==> config.mk <==
export PLATFORM = asap7
export DESIGN_NAME = demux_nto4n_buf
export DESIGN_NICKNAME = d
export VERILOG_FILES = /design/src/rtl/demux_pkg.sv /design/src/rtl/demux_lane_fifo.sv /design/src/rtl/demux_nto4n_buf.sv
export SDC_FILE = /design/constraint.sdc
export NUM_CORES = 1
export LEC_CHECK = 0
export BUFFER_PORTS_ARGS = -buffer_cell BUFx2_ASAP7_75t_R
export CORE_MARGIN = 1.5
export CORE_UTILIZATION = 38
export CORNER = BC
export DETAILED_ROUTE_END_ITERATION = 10
export GPL_ROUTABILITY_DRIVEN = 1
export PLACE_DENSITY = 0.56
export SYNTH_ARGS = -nofsm -noshare
export SYNTH_HDL_FRONTEND = slang
export SYNTH_SLANG_ARGS = --single-unit
==> constraint.sdc <==
# times in ps, capacitances in fF
create_clock -name clk -period 219 [get_ports clk]
set_input_delay 32.85 -clock clk [delete_from_list [all_inputs] [get_ports clk]]
set_output_delay 32.85 -clock clk [all_outputs]
set_load 5 [all_outputs]
==> src/rtl/demux_pkg.sv <==
// Shared types and constants for the buffered 1:4 demultiplexer.
// Lane count and the per-lane FIFO depth are fixed by the design.
package demux_pkg;

  localparam int LANES      = 4;
  localparam int LANE_DEPTH = 2;

  typedef logic [1:0] lane_sel_t;
  typedef logic [1:0] lane_cnt_t;

  localparam lane_cnt_t LANE_FULL = lane_cnt_t'(LANE_DEPTH);

endpackage

==> src/rtl/demux_lane_fifo.sv <==
// Two-entry lane FIFO with 1-bit wrapping pointers and an occupancy count.
// The head word is read straight from storage and is forced to zero while the lane is empty.
module demux_lane_fifo
  import demux_pkg::*;
#(
  parameter int N = 24
) (
  input  logic         clk,
  input  logic         rst,
  input  logic         push,
  input  logic [N-1:0] din,
  input  logic         pop,
  output logic [N-1:0] dout,
  output logic         valid,
  output lane_cnt_t    count
);

  logic [N-1:0] mem [LANE_DEPTH];
  logic         wr_ptr;
  logic         rd_ptr;
  logic         do_push;
  logic         do_pop;

  assign do_push = push && (count != LANE_FULL);
  assign do_pop  = pop && (count != '0);

  always_ff @(posedge clk) begin
    if (!rst) begin
      mem[0] <= '0;
      mem[1] <= '0;
      wr_ptr <= 1'b0;
      rd_ptr <= 1'b0;
      count  <= '0;
    end else begin
      if (do_push) begin
        mem[wr_ptr] <= din;
        wr_ptr      <= ~wr_ptr;
      end
      if (do_pop) begin
        rd_ptr <= ~rd_ptr;
      end
      // Push and pop together leave the occupancy unchanged.
      case ({do_push, do_pop})
        2'b10:   count <= count + 2'd1;
        2'b01:   count <= count - 2'd1;
        default: count <= count;
      endcase
    end
  end

  assign valid = (count != '0);
  assign dout  = valid ? mem[rd_ptr] : '0;

endmodule

==> src/rtl/demux_nto4n_buf.sv <==
// Registered 1:4 demultiplexer: routes I to the lane chosen by S, each lane buffered by its own FIFO.
// in_ready looks only at the selected lane's occupancy, never at the consumer's ready.
module demux_nto4n_buf
  import demux_pkg::*;
#(
  parameter int N     = 24,
  parameter int DEPTH = 2
) (
  input  logic               clk,
  input  logic               rst,
  input  logic               en,
  input  logic [N-1:0]       I,
  input  lane_sel_t          S,
  input  logic               in_valid,
  output logic               in_ready,
  output logic [N-1:0]       O0,
  output logic [N-1:0]       O1,
  output logic [N-1:0]       O2,
  output logic [N-1:0]       O3,
  output logic [LANES-1:0]   valid,
  input  logic [LANES-1:0]   ready,
  output logic [2*LANES-1:0] count
);

  lane_cnt_t        lane_cnt  [LANES];
  logic [N-1:0]     lane_dout [LANES];
  logic [LANES-1:0] push;

  assign in_ready = rst && en && (lane_cnt[S] != lane_cnt_t'(DEPTH));

  always_comb begin
    push    = '0;
    push[S] = in_valid && in_ready;
  end

  for (genvar k = 0; k < LANES; k++) begin : g_lane
    demux_lane_fifo #(.N(N)) u_fifo (
      .clk   (clk),
      .rst   (rst),
      .push  (push[k]),
      .din   (I),
      .pop   (ready[k]),
      .dout  (lane_dout[k]),
      .valid (valid[k]),
      .count (lane_cnt[k])
    );
    assign count[2*k +: 2] = lane_cnt[k];
  end

  assign O0 = lane_dout[0];
  assign O1 = lane_dout[1];
  assign O2 = lane_dout[2];
  assign O3 = lane_dout[3];

endmodule

; Word-level counts from Yosys, hierarchy flattened
; Memory sizes are Yosys's and may differ from the RTL's. A register that Yosys moved wholly into a read port is not among the register bits.
; Index checks and enable logic that the tools add are counted.
[totals]
register_bits = 16
ramBits = 192
inputBits = 34
out_inout_bits = 109
memories = 4
[mem_list]
columns = name, depth, word_bits, read_ports, rd_ports_with_merged_regs, wr, line_no
row1 = g_lane[0].u_fifo.mem, 2, 24, 1, 1, 2, demux_lane_fifo.sv:18  ; logic [N-1:0] mem [LANE_DEPTH];
row2 = g_lane[1].u_fifo.mem, 2, 24, 1, 1, 2, demux_lane_fifo.sv:18
row3 = g_lane[2].u_fifo.mem, 2, 24, 1, 1, 2, demux_lane_fifo.sv:18
row4 = g_lane[3].u_fifo.mem, 2, 24, 1, 1, 2, demux_lane_fifo.sv:18
[classes]
n_addsub = 8
order_cmp = 3
n_eq_ne = 13
muxes = 46
n_bitwise = 10
reduce_logical = 24
[op_table]
columns = operator, n
row1 = $mux W24, 8
row2 = $reduce_or A24 Y1, 4
row3 = $mux W1, 30
row4 = $pmux W2 S2, 4
row5 = $reduce_bool A2 Y1, 8
row6 = $logic_and A1 B1 Y1, 12
row7 = $ne A2 B2 Y1 const B, 5
row8 = $add A2 B1 Y2 const B, 4
row9 = $eq A2 B1 Y1 const B, 4
row10 = $eq A2 B2 Y1 const B, 4
row11 = $not A1 Y1, 8
row12 = $sub A2 B1 Y2 const B, 4
row13 = $and A4 B4 Y4, 1
row14 = $bmux W2 S2, 1
row15 = $mux W2, 2
row16 = $ge A3 B3 Y1 const B, 1
row17 = $lt A2 B3 Y1 const B, 1
row18 = $not A2 Y3, 1
row19 = $demux W1 S2, 1
row20 = $ge A2 B1 Y1 const B, 1

; Depth between registers and ports, before layout
; Gate-level depths: netlist (run 1).
[logic_depth]
depth_word = 14
mapped_depth = 8
ltp_nobuf = 5

; Cells and area by module
; Synthesis (run 1) repeated with hierarchy kept, for this count alone.
[unflattened]
hier_cells = 1006
hier_area_um2 = 132.314
[by_module_without_submodules]
columns = mod, instances, cells_per_inst, area_each_um2
row1 = demux_lane_fifo, 4, 247, 32.688
row2 = demux_nto4n_buf, 1, 18, 1.560

; Worst setup path after synthesis (run 1)
; OpenSTA, ideal clock, no wires.
[synth_path]
path_type = register to register
from = register g_lane[3].u_fifo.count[0]
to = memory g_lane[3].u_fifo.mem[1][10]
setup_time_ps = 15.0
arrival_ps = 178.8
t_required_ps = 204.0
setup_slack_ps = 25.2
path_stages_with_launch = 8
n_path_buf = 2
period_less_slack_ps = 193.8
path_cell_list = DFFHQNx1 INVx1 OA211x2 BUFx6f NAND2x2 BUFx6f AND3x1 AO21x2
[synth_rtl]
columns = item, line_no
row1 = start: declaration, demux_lane_fifo.sv:15  ; output lane_cnt_t count
row2 = start signal: assignment, demux_lane_fifo.sv:44  ; 2'b10: count <= count + 2'd1;
row3 = start signal: assignment, demux_lane_fifo.sv:45  ; 2'b01: count <= count - 2'd1;
row4 = start signal: assignment, demux_lane_fifo.sv:46  ; default: count <= count;
row5 = end: declaration, demux_lane_fifo.sv:18

==> results of run 1 <==
sequential cells by signal, summed over array words and instances (netlist names), named ones only:
signal	flops
g_lane.u_fifo.mem	192
g_lane.u_fifo.rd_ptr	4
g_lane.u_fifo.wr_ptr	4
g_lane.u_fifo.count	8
logic make-up (layout without fill, tap and decap cells):
| group | count (synthesis) | count (layout) | share of synthesized area [%] |
|---|---|---|---|
| AND/OR/NAND/NOR | 345 | 346 | 21.2 |
| AO/OA/AOI/OAI | 323 | 323 | 25.5 |
| buffers and inverters | 237 | 469 | 10.2 |
| flip-flops | 212 | 212 | 42.7 |
| XOR/XNOR | 4 | 4 | 0.443 |
metal layers:
metal | GRT usage (%) | vias to the layer above
M1 | - | 4224
M2 | 22.1 | 6297
M3 | 17.4 | 618
M4 | 2.29 | 116
M5 | 1.92 | 2
M6 | 0 | 0
M7 | 0 | -
worst max-delay path, cell delays in order (launching register included):
cell and delay (ps):
DFFHQNx2 56, BUFx12f 22, NAND2x1 7, OA211x2 30, BUFx6f 16
cells in the final DEF (no fill, tap or decap), types with 3 or more instances in the layout:
master | Yosys | routed
AND2x2 | 5 | 4
AND2x4 | 2 | 3
AND3x1 | 45 | 45
AND4x1 | 3 | 3
AO21x1 | 13 | 13
AO21x2 | 19 | 19
AOI21x1 | 6 | 6
BUFx12 | 0 | 5
BUFx12f | 0 | 4
BUFx2 | 60 | 125
BUFx3 | 21 | 33
BUFx4 | 0 | 3
BUFx4f | 10 | 13
BUFx6f | 9 | 121
BUFx8 | 0 | 24
DFFHQNx1 | 212 | 205
DFFHQNx2 | 0 | 7
INVx1 | 134 | 131
INVx2 | 3 | 3
INVx3 | 0 | 4
NAND2x1 | 102 | 93
NAND2x2 | 4 | 14
OA211x2 | 97 | 97
OA21x2 | 13 | 13
OAI21x1 | 174 | 174
OR2x2 | 7 | 7
OR3x1 | 173 | 173
OR4x1 | 3 | 3
final cells by class:
type | instances | share of cell area [%]
multi-input combinational | 673 | 38.2
inverter | 137 | 3.40
clock inverter | 1 | 0.0405
clock buffer | 46 | 3.87
timing repair buffer | 285 | 17.8
sequential | 212 | 34.4
tap | 142 | 2.30
what timing repair did:
| item | CTS | global route |
|---|---|---|
| endpoints found under the setup margin | 101 | 104 |
| gates resized for setup | 269 | 106 |
| setup buffers | 18 | 3 |
| hold endpoints to repair | 40 | 2 |
| gates cloned | 8 | 3 |
| hold buffers | 78 | 2 |
| pin swaps | 25 | 2 |
path summary, 6_finish.rpt:
| path | end | slack (ps) | depth (start not counted) |
|---|---|---|---|
| max reg2reg | g_lane[3].u_fifo.mem[1][4]$_SDFFCE_PN0P_ | 3 | 7 |
| max | O3[6] | -22 | 4 |
| min reg2reg | g_lane[1].u_fifo.mem[1][8]$_SDFFCE_PN0P_ | 43 | 2 |
| min | g_lane[3].u_fifo.mem[1][6]$_SDFFCE_PN0P_ | 4 | 4 |
power by group:
group          switching (mW)  internal [mW]
clock                   0.552          0.789
combinational           0.141         0.0885
sequential             0.0137           1.49
total                   0.707           2.37
==> flow_metrics.env, run 1 <==
export IMPL_grt_pass1_wl_um=5760
export IMPL_insertion_delay_ps=73
export IMPL_area_growth_synth_to_final_pct=24.6
export IMPL_post_dp_cell_area_sq_um=155
export IMPL_vias=11257
export IMPL_yosysWarnings=1
export IMPL_worstPathRequired_ps=186
export IMPL_die_height_um=22.5
export IMPL_fp_dieArea_sq_um=507
export IMPL_yosysTopAreaCell="DFFHQNx1"
export IMPL_netlist_instances=1121
export IMPL_synth_area_leaders="DFFHQNx1, OAI21x1, OR3x1"
export IMPL_path_clk_slew_ps=13
export IMPL_peakVddDrop_v=0.00506
export IMPL_antenna_cells=0
export IMPL_portBuffers=142
export IMPL_pre_cts_ws_ps=19.2
export IMPL_clock_path_buffers=3
export IMPL_syn_avg_cell_area_sq_um=0.129
export IMPL_core_rowCount=71
export IMPL_routed_wl_um=3960
export IMPL_routedWlPerCell_um=2.64
export IMPL_leakagePower_nw=135
export IMPL_worst_pin_slew_ps=158
export IMPL_fill_cells=1913
export IMPL_ys_flop_type="DFFHQNx1"
export IMPL_syn_area_sq_um=145
export IMPL_grt_total_usage_pct=8.98
export IMPL_violations="setup timing"
export IMPL_drc=0
export IMPL_fin_util_pct=48.2
export IMPL_synth_distinct_cells=26
export IMPL_layout_drive_gt1_share_pct=37.4
export IMPL_die_w_um=22.5
export IMPL_rsz0062_at_grt="true"
export IMPL_grt_overflow_total=0
export IMPL_path_class="reg -> out"
export IMPL_hold_class="in -> reg"
export IMPL_synth_top_area_share_pct=42.7
export IMPL_m3_length_um=1870
export IMPL_power_total_mw=3.07
export IMPL_hpwl_um=2380
export IMPL_tns_ps=-1652
export IMPL_cp_end_kind="primary output"
export IMPL_hold_slack_ps=3.78
export IMPL_synth_seq_cells=212
export IMPL_r2r_start="g_lane[3].u_fifo.count[0]$_SDFFE_PN0P_"
export IMPL_first_iter_violations=273
export IMPL_ys_seq_area_share_pct=42.7
export IMPL_syn_num_nets=1155
export IMPL_finalWorstSetupSlack_ps=-21.6
export IMPL_synth_most_common_cell="DFFHQNx1"
export IMPL_slew_violations=0
export IMPL_fin_area_sq_um=180
export IMPL_grt_pass1_vias=9826
export IMPL_routed_wl_m4_um=338
export IMPL_fin_skew_ps=5.54
export IMPL_async_flop_share_pct=0
export IMPL_wl_m2_um=1640
export IMPL_htreeDepth=1
export IMPL_placedCellCount=1339
export IMPL_max_freq_mhz=4160
export IMPL_start_util_pct=38.7
export IMPL_cts_sinks=212
export IMPL_arrival_ps=208
export IMPL_crit_path_start_kind="flip-flop"
export IMPL_layout_nets=1369
export IMPL_coreArea_sq_um=374
export IMPL_hold_path_startpoint="I[6]"
export IMPL_cp_max_fo=21
export IMPL_slew_headroom_pct=50.5
export IMPL_cts_buffers=26
export IMPL_cts_tree="done"
export IMPL_setup_viol=98
export IMPL_grt_max_degree=87
export IMPL_fin_crit_sh_pct=110
export IMPL_avgViaCountPerCell=7.52
export IMPL_first_pass_iters=5
export IMPL_multiInputGateArea_sq_um=68.8
export IMPL_root_buffer="BUFx4"
export IMPL_ant_nets=0
export IMPL_max_cap_violations=0
export IMPL_fin_crit_ps=241
export IMPL_status="finished, violations left"
export IMPL_gp_congestion=0.547
export IMPL_io_pins=143
export IMPL_instances_no_fill=1496
export IMPL_synthTopCellsByCount="DFFHQNx1, OAI21x1, OR3x1"
export IMPL_timing_final_hold_violations=0
export IMPL_p_per_area_nw_per_um2=17100
export IMPL_seqCellArea_sq_um=61.9
Power figures use the tool's default switching activity.
==> inputs of run 2 (changes only) <==
ABC_AREA = 1   (was not set)
==> run 2 against run 1 <==
- the flow still finishes with violations (setup timing)
- sequential share of layout area is 4.6 points lower
- clock power is 10% lower
- total power is 1.2% higher
- area after synthesis is 15% higher
- die area is 13% higher
- non-clock buffer count is 39 higher
- maximum frequency is 6.1% lower
- global-route usage is 0.65 points lower
- via count is 0.52% higher
==> flow_metrics.env, run 2 <==
export IMPL_syn_avg_cell_area_sq_um=0.143
export IMPL_vias=11315
export IMPL_cts_buffers=26
export IMPL_fp_dieArea_sq_um=573
export IMPL_rsz0062_at_grt="true"
export IMPL_cts_sinks=212
export IMPL_netlist_instances=1167
export IMPL_fill_cells=2119
export IMPL_routed_wl_um=4100
export IMPL_die_w_um=23.9
export IMPL_status="finished, violations left"
export IMPL_r2r_setup_slack_ps=-15
export IMPL_largest_register="g_lane.u_fifo.mem"
export IMPL_crit_slowest_cell="DFFHQNx2"
export IMPL_layout_drive_gt1_share_pct=38.2
export IMPL_io_pins=143
export IMPL_use_m3_pct=16.0
export IMPL_worstReg2RegEnd="g_lane[0].u_fifo.mem[1][18]$_SDFFCE_PN0P_"
export IMPL_drc=0
export IMPL_ys_seq_area_share_pct=37.1
export IMPL_ys_flop_type="DFFHQNx1"
export IMPL_ant_nets=0
export IMPL_synth_seq_cells=212
export IMPL_endpoint="O3[21]"
export IMPL_die_height_um=23.9
export IMPL_pre_cts_ws_ps=-8.74
export IMPL_core_rowCount=77
export IMPL_hold_class="in -> reg"
export IMPL_worstPathRequired_ps=186
export IMPL_multiInputGateArea_sq_um=89.6
export IMPL_fin_skew_ps=5.32
export IMPL_synth_top_area_share_pct=37.1
export IMPL_crit_chain="BUFx6f > AND2x4 > INVx5 > BUFx6f > OA211x2 > BUFx6f"
export IMPL_routedWlPerCell_um=2.63
export IMPL_path_clk_slew_ps=12
export IMPL_fin_util_pct=47.9
export IMPL_timing_final_hold_violations=0
export IMPL_grtUsagem2_pct=20.8
export IMPL_worst_pin_slew_ps=92.5
export IMPL_clock_path_buffers=3
export IMPL_finalWorstSetupSlack_ps=-37.3
export IMPL_yosysTopAreaCell="DFFHQNx1"
export IMPL_first_iter_violations=241
export IMPL_worst_r2r_path_depth=13
export IMPL_placedCellCount=1434
export IMPL_avgViaCountPerCell=7.25
export IMPL_hpwl_um=2740
export IMPL_path_class="reg -> out"
export IMPL_busiest_layer="M2"
export IMPL_yosysWarnings=1
export IMPL_max_freq_mhz=3900
export IMPL_htreeDepth=1
export IMPL_cp_end_kind="primary output"
export IMPL_root_buffer="BUFx4"
export IMPL_portBuffers=142
export IMPL_slowest_delay_ps=46
export IMPL_p_per_area_nw_per_um2=15000
export IMPL_fin_area_sq_um=208
export IMPL_fin_crit_ps=256
export IMPL_synth_distinct_cells=22
export IMPL_crit_path_start_kind="flip-flop"
export IMPL_grt_util_m4_pct=1.85
export IMPL_slew_headroom_pct=71.1
export IMPL_largest_reg_flops=192
export IMPL_synthTopCellsByCount="OAI21x1, DFFHQNx1, NAND3x1"
export IMPL_r2r_start="g_lane[3].u_fifo.count[0]$_SDFFE_PN0P_"
export IMPL_syn_num_nets=1201
export IMPL_post_dp_cell_area_sq_um=180
export IMPL_insertion_delay_ps=74
export IMPL_grt_pass1_wl_um=5930
export IMPL_coreArea_sq_um=434
export IMPL_grt_max_degree=49
export IMPL_synth_most_common_cell="OAI21x1"
export IMPL_instances_no_fill=1561
export IMPL_crit_path_frequent_cell="BUFx6f"
export IMPL_seqCellArea_sq_um=61.9
export IMPL_cts_tree="done"
export IMPL_arrival_ps=223
export IMPL_layout_common_cells="OAI21x1, DFFHQNx1, NAND3x1"
export IMPL_layout_nets=1424
export IMPL_grt_total_usage_pct=8.33
export IMPL_antenna_cells=0
export IMPL_cp_max_fo=6
export IMPL_first_pass_iters=6
export IMPL_mostFrequentLayoutCell="OAI21x1"
export IMPL_grt_pass1_vias=10240
export IMPL_async_flop_share_pct=0
export IMPL_leakagePower_nw=154
export IMPL_syn_area_sq_um=167
export IMPL_max_cap_violations=0
export IMPL_synth_area_leaders="DFFHQNx1, NAND3x1, OAI21x1"
export IMPL_grt_overflow_total=0
export IMPL_fin_crit_sh_pct=117
export IMPL_cp_startpoint="g_lane[3].u_fifo.count[0]$_SDFFE_PN0P_"
export IMPL_start_util_pct=38.3
export IMPL_violations="setup timing"
export IMPL_area_growth_synth_to_final_pct=24.9
export IMPL_slew_violations=0
export IMPL_setup_viol=243
export IMPL_peakVddDrop_v=0.00581
export IMPL_top_regs="g_lane.u_fifo.mem: 192 flops, g_lane.u_fifo.count: 8 flops"
export IMPL_gp_congestion=0.554
-- run 2: changes by cell type after synthesis, moves of 18 or more --
| cell | delta |
|---|---|
| AOI21x1 | +19 |
| AO21x2 | -19 |
| AND3x1 | -45 |
| BUFx6f | +20 |
| OAI21x1 | +39 |
| OR3x1 | -173 |
| NAND3x1 | +204 |
| NOR2x1 | +21 |
| BUFx2 | +18 |
-- run 2: per-stage QoR --
stage / hold WS (ps) / total power [mW] / TNS, ps
2_1_floorplan: 34.1 / 1.82 / -4574
3_3_place_gp: 34.7 / 1.87 / -735
3_5_place_dp: 35.0 / 1.87 / -827
4_1_cts: 0.252 / 3.09 / -4565
5_1_grt: 0.820 / 3.19 / -6282
6_report: 3.64 / 3.11 / -4224
-- run 2: kinds of logic after synthesis --
family / after synthesis / synth area share [%]
simple gates: 341 / 27.4
compound gates: 350 / 24.3
buf+inv: 264 / 11.2
flops: 212 / 37.1
-- run 2: report_power, final --
group	leakage, nW	internal [mW]	switching (mW)
Clock	4.99	0.665	0.537
Sequential	35.1	1.49	0.0175
Combinational	114	0.152	0.248
Total	154	2.31	0.803
-- run 2: what timing repair did --
| item | CTS | global route |
|---|---|---|
| gates resized for setup | 375 | 112 |
| endpoints found under the setup margin | 101 | 303 |
| hold endpoints to repair | 159 | 0 |
| cloned | 11 | 11 |
| hold buffers | 30 | 0 |
| setup buffers | 20 | 13 |
| pin swaps | 12 | 64 |
-- run 2: cell type report --
type,instances,area share (%)
inverters,135,3.16
clock inverters,2,0.0701
repair buffers,324,18.9
well taps,154,2.16
clock buffers,43,2.87
flip-flops and latches,212,29.8
multi-input cells,691,43.1
-- run 2: critical path: cells and delay by family (launching register included) --
family	cells	cell delay, ps
buf+inv	4	54
simple gates	1	15
compound gates	1	29
flops	1	46
-- run 2: per-layer routing --
layer	vias up	share of wire, %	wire [um]
M1	4327	-	-
M2	6389	43	1750
M3	489	46	1900
M4	110	7.6	312
M5	0	3.2	133
M6	0	0	0
M7	-	0	0
-- run 2: worst min path at each step --
stage,depth (start not counted),start,end
final,3,I[15],g_lane[2].u_fifo.mem[1][15]$_SDFFCE_PN0P_
after global routing,3,I[15],g_lane[2].u_fifo.mem[1][15]$_SDFFCE_PN0P_
after CTS,3,I[15],g_lane[2].u_fifo.mem[1][15]$_SDFFCE_PN0P_
after detailed placement,1,g_lane[1].u_fifo.mem[1][12]$_SDFFCE_PN0P_,g_lane[1].u_fifo.mem[1][12]$_SDFFCE_PN0P_
after global placement,1,g_lane[1].u_fifo.mem[1][13]$_SDFFCE_PN0P_,g_lane[1].u_fifo.mem[1][13]$_SDFFCE_PN0P_
after floorplan,1,g_lane[0].u_fifo.mem[1][0]$_SDFFCE_PN0P_,g_lane[0].u_fifo.mem[1][0]$_SDFFCE_PN0P_
==> inputs of run 3 (changes only) <==
CORE_UTILIZATION = 40   (was 38)
CTS_CLUSTER_DIAMETER = 30   (was not set)
PLACE_DENSITY = 0.58   (was 0.56)
SETUP_SLACK_MARGIN = 15.0   (was not set)
==> run 3 against run 2 <==
- the run still ends with setup timing unresolved
- clock skew shrank 0.45 ps
- total power grew 2.9%
- core utilization grew 6.0 points
- worst hold slack lost 0.58 ps
- clock power grew 3%
- flip-flop and latch count is the same
- via count grew 3.0%
- maximum frequency grew 0.38%
- global-route usage grew 0.74 points
- worst setup slack gained 0.98 ps
- sequential share of layout area shrank 1.9 points
- clock-buffer cell count grew 1
- critical path type unchanged
- largest cell class unchanged
==> flow_metrics.env, run 3 (synthesis gave the netlist of run 2 again) <==
export IMPL_status="finished, violations left"
export IMPL_violations="setup timing"
export IMPL_core_rowCount=75
export IMPL_insertion_delay_ps=72
export IMPL_hold_class="in -> reg"
export IMPL_wl_m2_um=1750
export IMPL_fin_crit_ps=255
export IMPL_avgViaCountPerCell=7.39
export IMPL_grt_total_usage_pct=9.06
export IMPL_coreArea_sq_um=412
export IMPL_crit_buf_inv=5
export IMPL_layout_nets=1445
export IMPL_die_w_um=23.4
export IMPL_layout_common_cells="OAI21x1, DFFHQNx1, BUFx6f"
export IMPL_gp_congestion=0.544
export IMPL_cts_buffers=26
export IMPL_internal_power_mw=2.37
export IMPL_cts_sinks=212
export IMPL_htreeDepth=1
export IMPL_cp_end_kind="primary output"
export IMPL_grt_max_degree=49
export IMPL_crit_path_start_kind="flip-flop"
export IMPL_root_buffer="BUFx4"
export IMPL_routed_wl_m4_um=364
export IMPL_routed_wl_um=4260
export IMPL_power_frac_clock_pct=38.9
export IMPL_io_pins=143
export IMPL_path_clk_slew_ps=12
export IMPL_worst_pin_slew_ps=127
export IMPL_path_class="reg -> out"
export IMPL_power_switching_mw=0.831
export IMPL_fin_util_pct=53.9
export IMPL_crit_path_frequent_cell="BUFx6f"
export IMPL_fin_crit_sh_pct=117
export IMPL_rsz0062_at_grt="true"
export IMPL_antenna_cells=0
export IMPL_crit_family="buffers and inverters"
export IMPL_cp_max_fo=2
export IMPL_grt_pass1_vias=10471
export IMPL_ant_nets=0
export IMPL_area_growth_synth_to_final_pct=33.3
export IMPL_routedWlPerCell_um=2.70
export IMPL_tns_ps=-6238
export IMPL_die_height_um=23.4
export IMPL_p_per_area_nw_per_um2=14400
export IMPL_peakVddDrop_v=0.00497
export IMPL_max_freq_mhz=3920
export IMPL_vias=11660
export IMPL_setup_viol=305
export IMPL_leakagePower_nw=170
export IMPL_max_cap_violations=0
export IMPL_grt_pass1_wl_um=6350
export IMPL_hold_slack_ps=3.06
export IMPL_finalWorstSetupSlack_ps=-36.3
export IMPL_top_layer="M5"
export IMPL_crit_chain="BUFx6f > INVx6 > NAND2x2 > AOI21x1 > NOR2x1 > AOI21x1 > BUFx3 > BUFx6f > BUFx6f"
export IMPL_r2r_setup_slack_ps=-35
export IMPL_fp_dieArea_sq_um=548
export IMPL_worstPathRequired_ps=186
export IMPL_hpwl_um=2680
export IMPL_largest_reg_flops=192
export IMPL_largest_register="g_lane.u_fifo.mem"
export IMPL_slew_headroom_pct=60.2
export IMPL_timing_final_hold_violations=0
export IMPL_first_pass_iters=3
export IMPL_slew_violations=0
export IMPL_p_comb_share_pct=14.0
export IMPL_drc=0
export IMPL_cts_tree="done"
export IMPL_start_util_pct=40.4
export IMPL_portBuffers=142
export IMPL_grt_overflow_total=0
export IMPL_arrival_ps=222
export IMPL_crit_slowest_cell="DFFHQNx2"
export IMPL_fin_skew_ps=4.87
export IMPL_slowest_delay_ps=46
export IMPL_first_iter_violations=201
export IMPL_layout_drive_gt1_share_pct=43.7
export IMPL_top_regs="g_lane.u_fifo.mem: 192 flops, g_lane.u_fifo.count: 8 flops"
export IMPL_pwr_share_seq_pct=47.2
export IMPL_m3_length_um=2030
export IMPL_swShare_pct=26.0
export IMPL_mostFrequentLayoutCell="OAI21x1"
export IMPL_clock_path_buffers=3
==> run 3: cell count changes in the layout (fill, tap and decap cells not counted), sizes merged <==
cell and change:
BUF +22, INV -2
==> run 3: timing repair <==
item | in CTS | in global routing
hold buffers | 16 | 0
pin swaps | 25 | 64
setup buffers | 34 | 24
cloned | 37 | 2
hold endpoints to repair | 68 | 0
resized for setup | 542 | 98
endpoints found under the setup margin | 309 | 313
==> run 3: final cells by class <==
type / count / area, sq um
Timing Repair Buffer: 345 / 45.1
Sequential cell: 212 / 61.9
Inverter: 135 / 6.65
Fill cell: 1944 / 190
Multi-Input combinational cell: 691 / 97.7
Tap cell: 150 / 4.37
Clock buffer: 44 / 6.39
==> run 3: final timing paths <==
path	from	end	cells past startpoint
max	g_lane[0].u_fifo.count[0]$_SDFFE_PN0P_	in_ready	9
min	I[12]	g_lane[3].u_fifo.mem[1][12]$_SDFFCE_PN0P_	3
max reg2reg	g_lane[0].u_fifo.count[0]$_SDFFE_PN0P_	g_lane[1].u_fifo.count[0]$_SDFFE_PN0P_	17
min reg2reg	g_lane[3].u_fifo.mem[1][1]$_SDFFCE_PN0P_	g_lane[3].u_fifo.mem[1][1]$_SDFFCE_PN0P_	1
==> run 3: power by group through the flow <==
stage	Combinational [mW]	Clock [mW]	Sequential, mW
after floorplan	0.270	0	1.55
after CTS	0.409	1.25	1.51
final	0.447	1.24	1.51
after global routing	0.462	1.30	1.51
after detailed placement	0.313	0	1.56
after global placement	0.313	0	1.56
==> run 3: routing by layer <==
metal	vias up	GRT usage [%]
M1	4315	-
M2	6633	22.9
M3	604	17.6
M4	108	1.98
M5	0	1.68
M6	0	0
M7	-	0
==> run 3: worst reg2reg max path, stage delays in order, from the launching register on <==
cell and delay (ps):
DFFHQNx2 46, BUFx6f 17, INVx6 6, NAND2x2 6, AOI21x1 9, NOR2x1 10, AOI21x1 12, BUFx3 17
BUFx6f 13, BUFx3 13, BUFx6f 11, BUFx6f 11, BUFx6f 11, BUFx6f 11, NAND2x2 10, OAI21x1 19
NAND3x1 10, AOI21x1 11
==> run 3: metrics by stage <==
step	power [mW]	cells	area (sq um)	worst slack, ps
2_1_floorplan	1.82	1167	168	-27.8
3_3_place_gp	1.87	1420	179	-16.1
3_5_place_dp	1.87	1420	179	-17.9
4_1_cts	3.18	1551	211	-41.6
5_1_grt	3.28	1577	222	-48.0
6_report	3.20	1577	222	-36.3
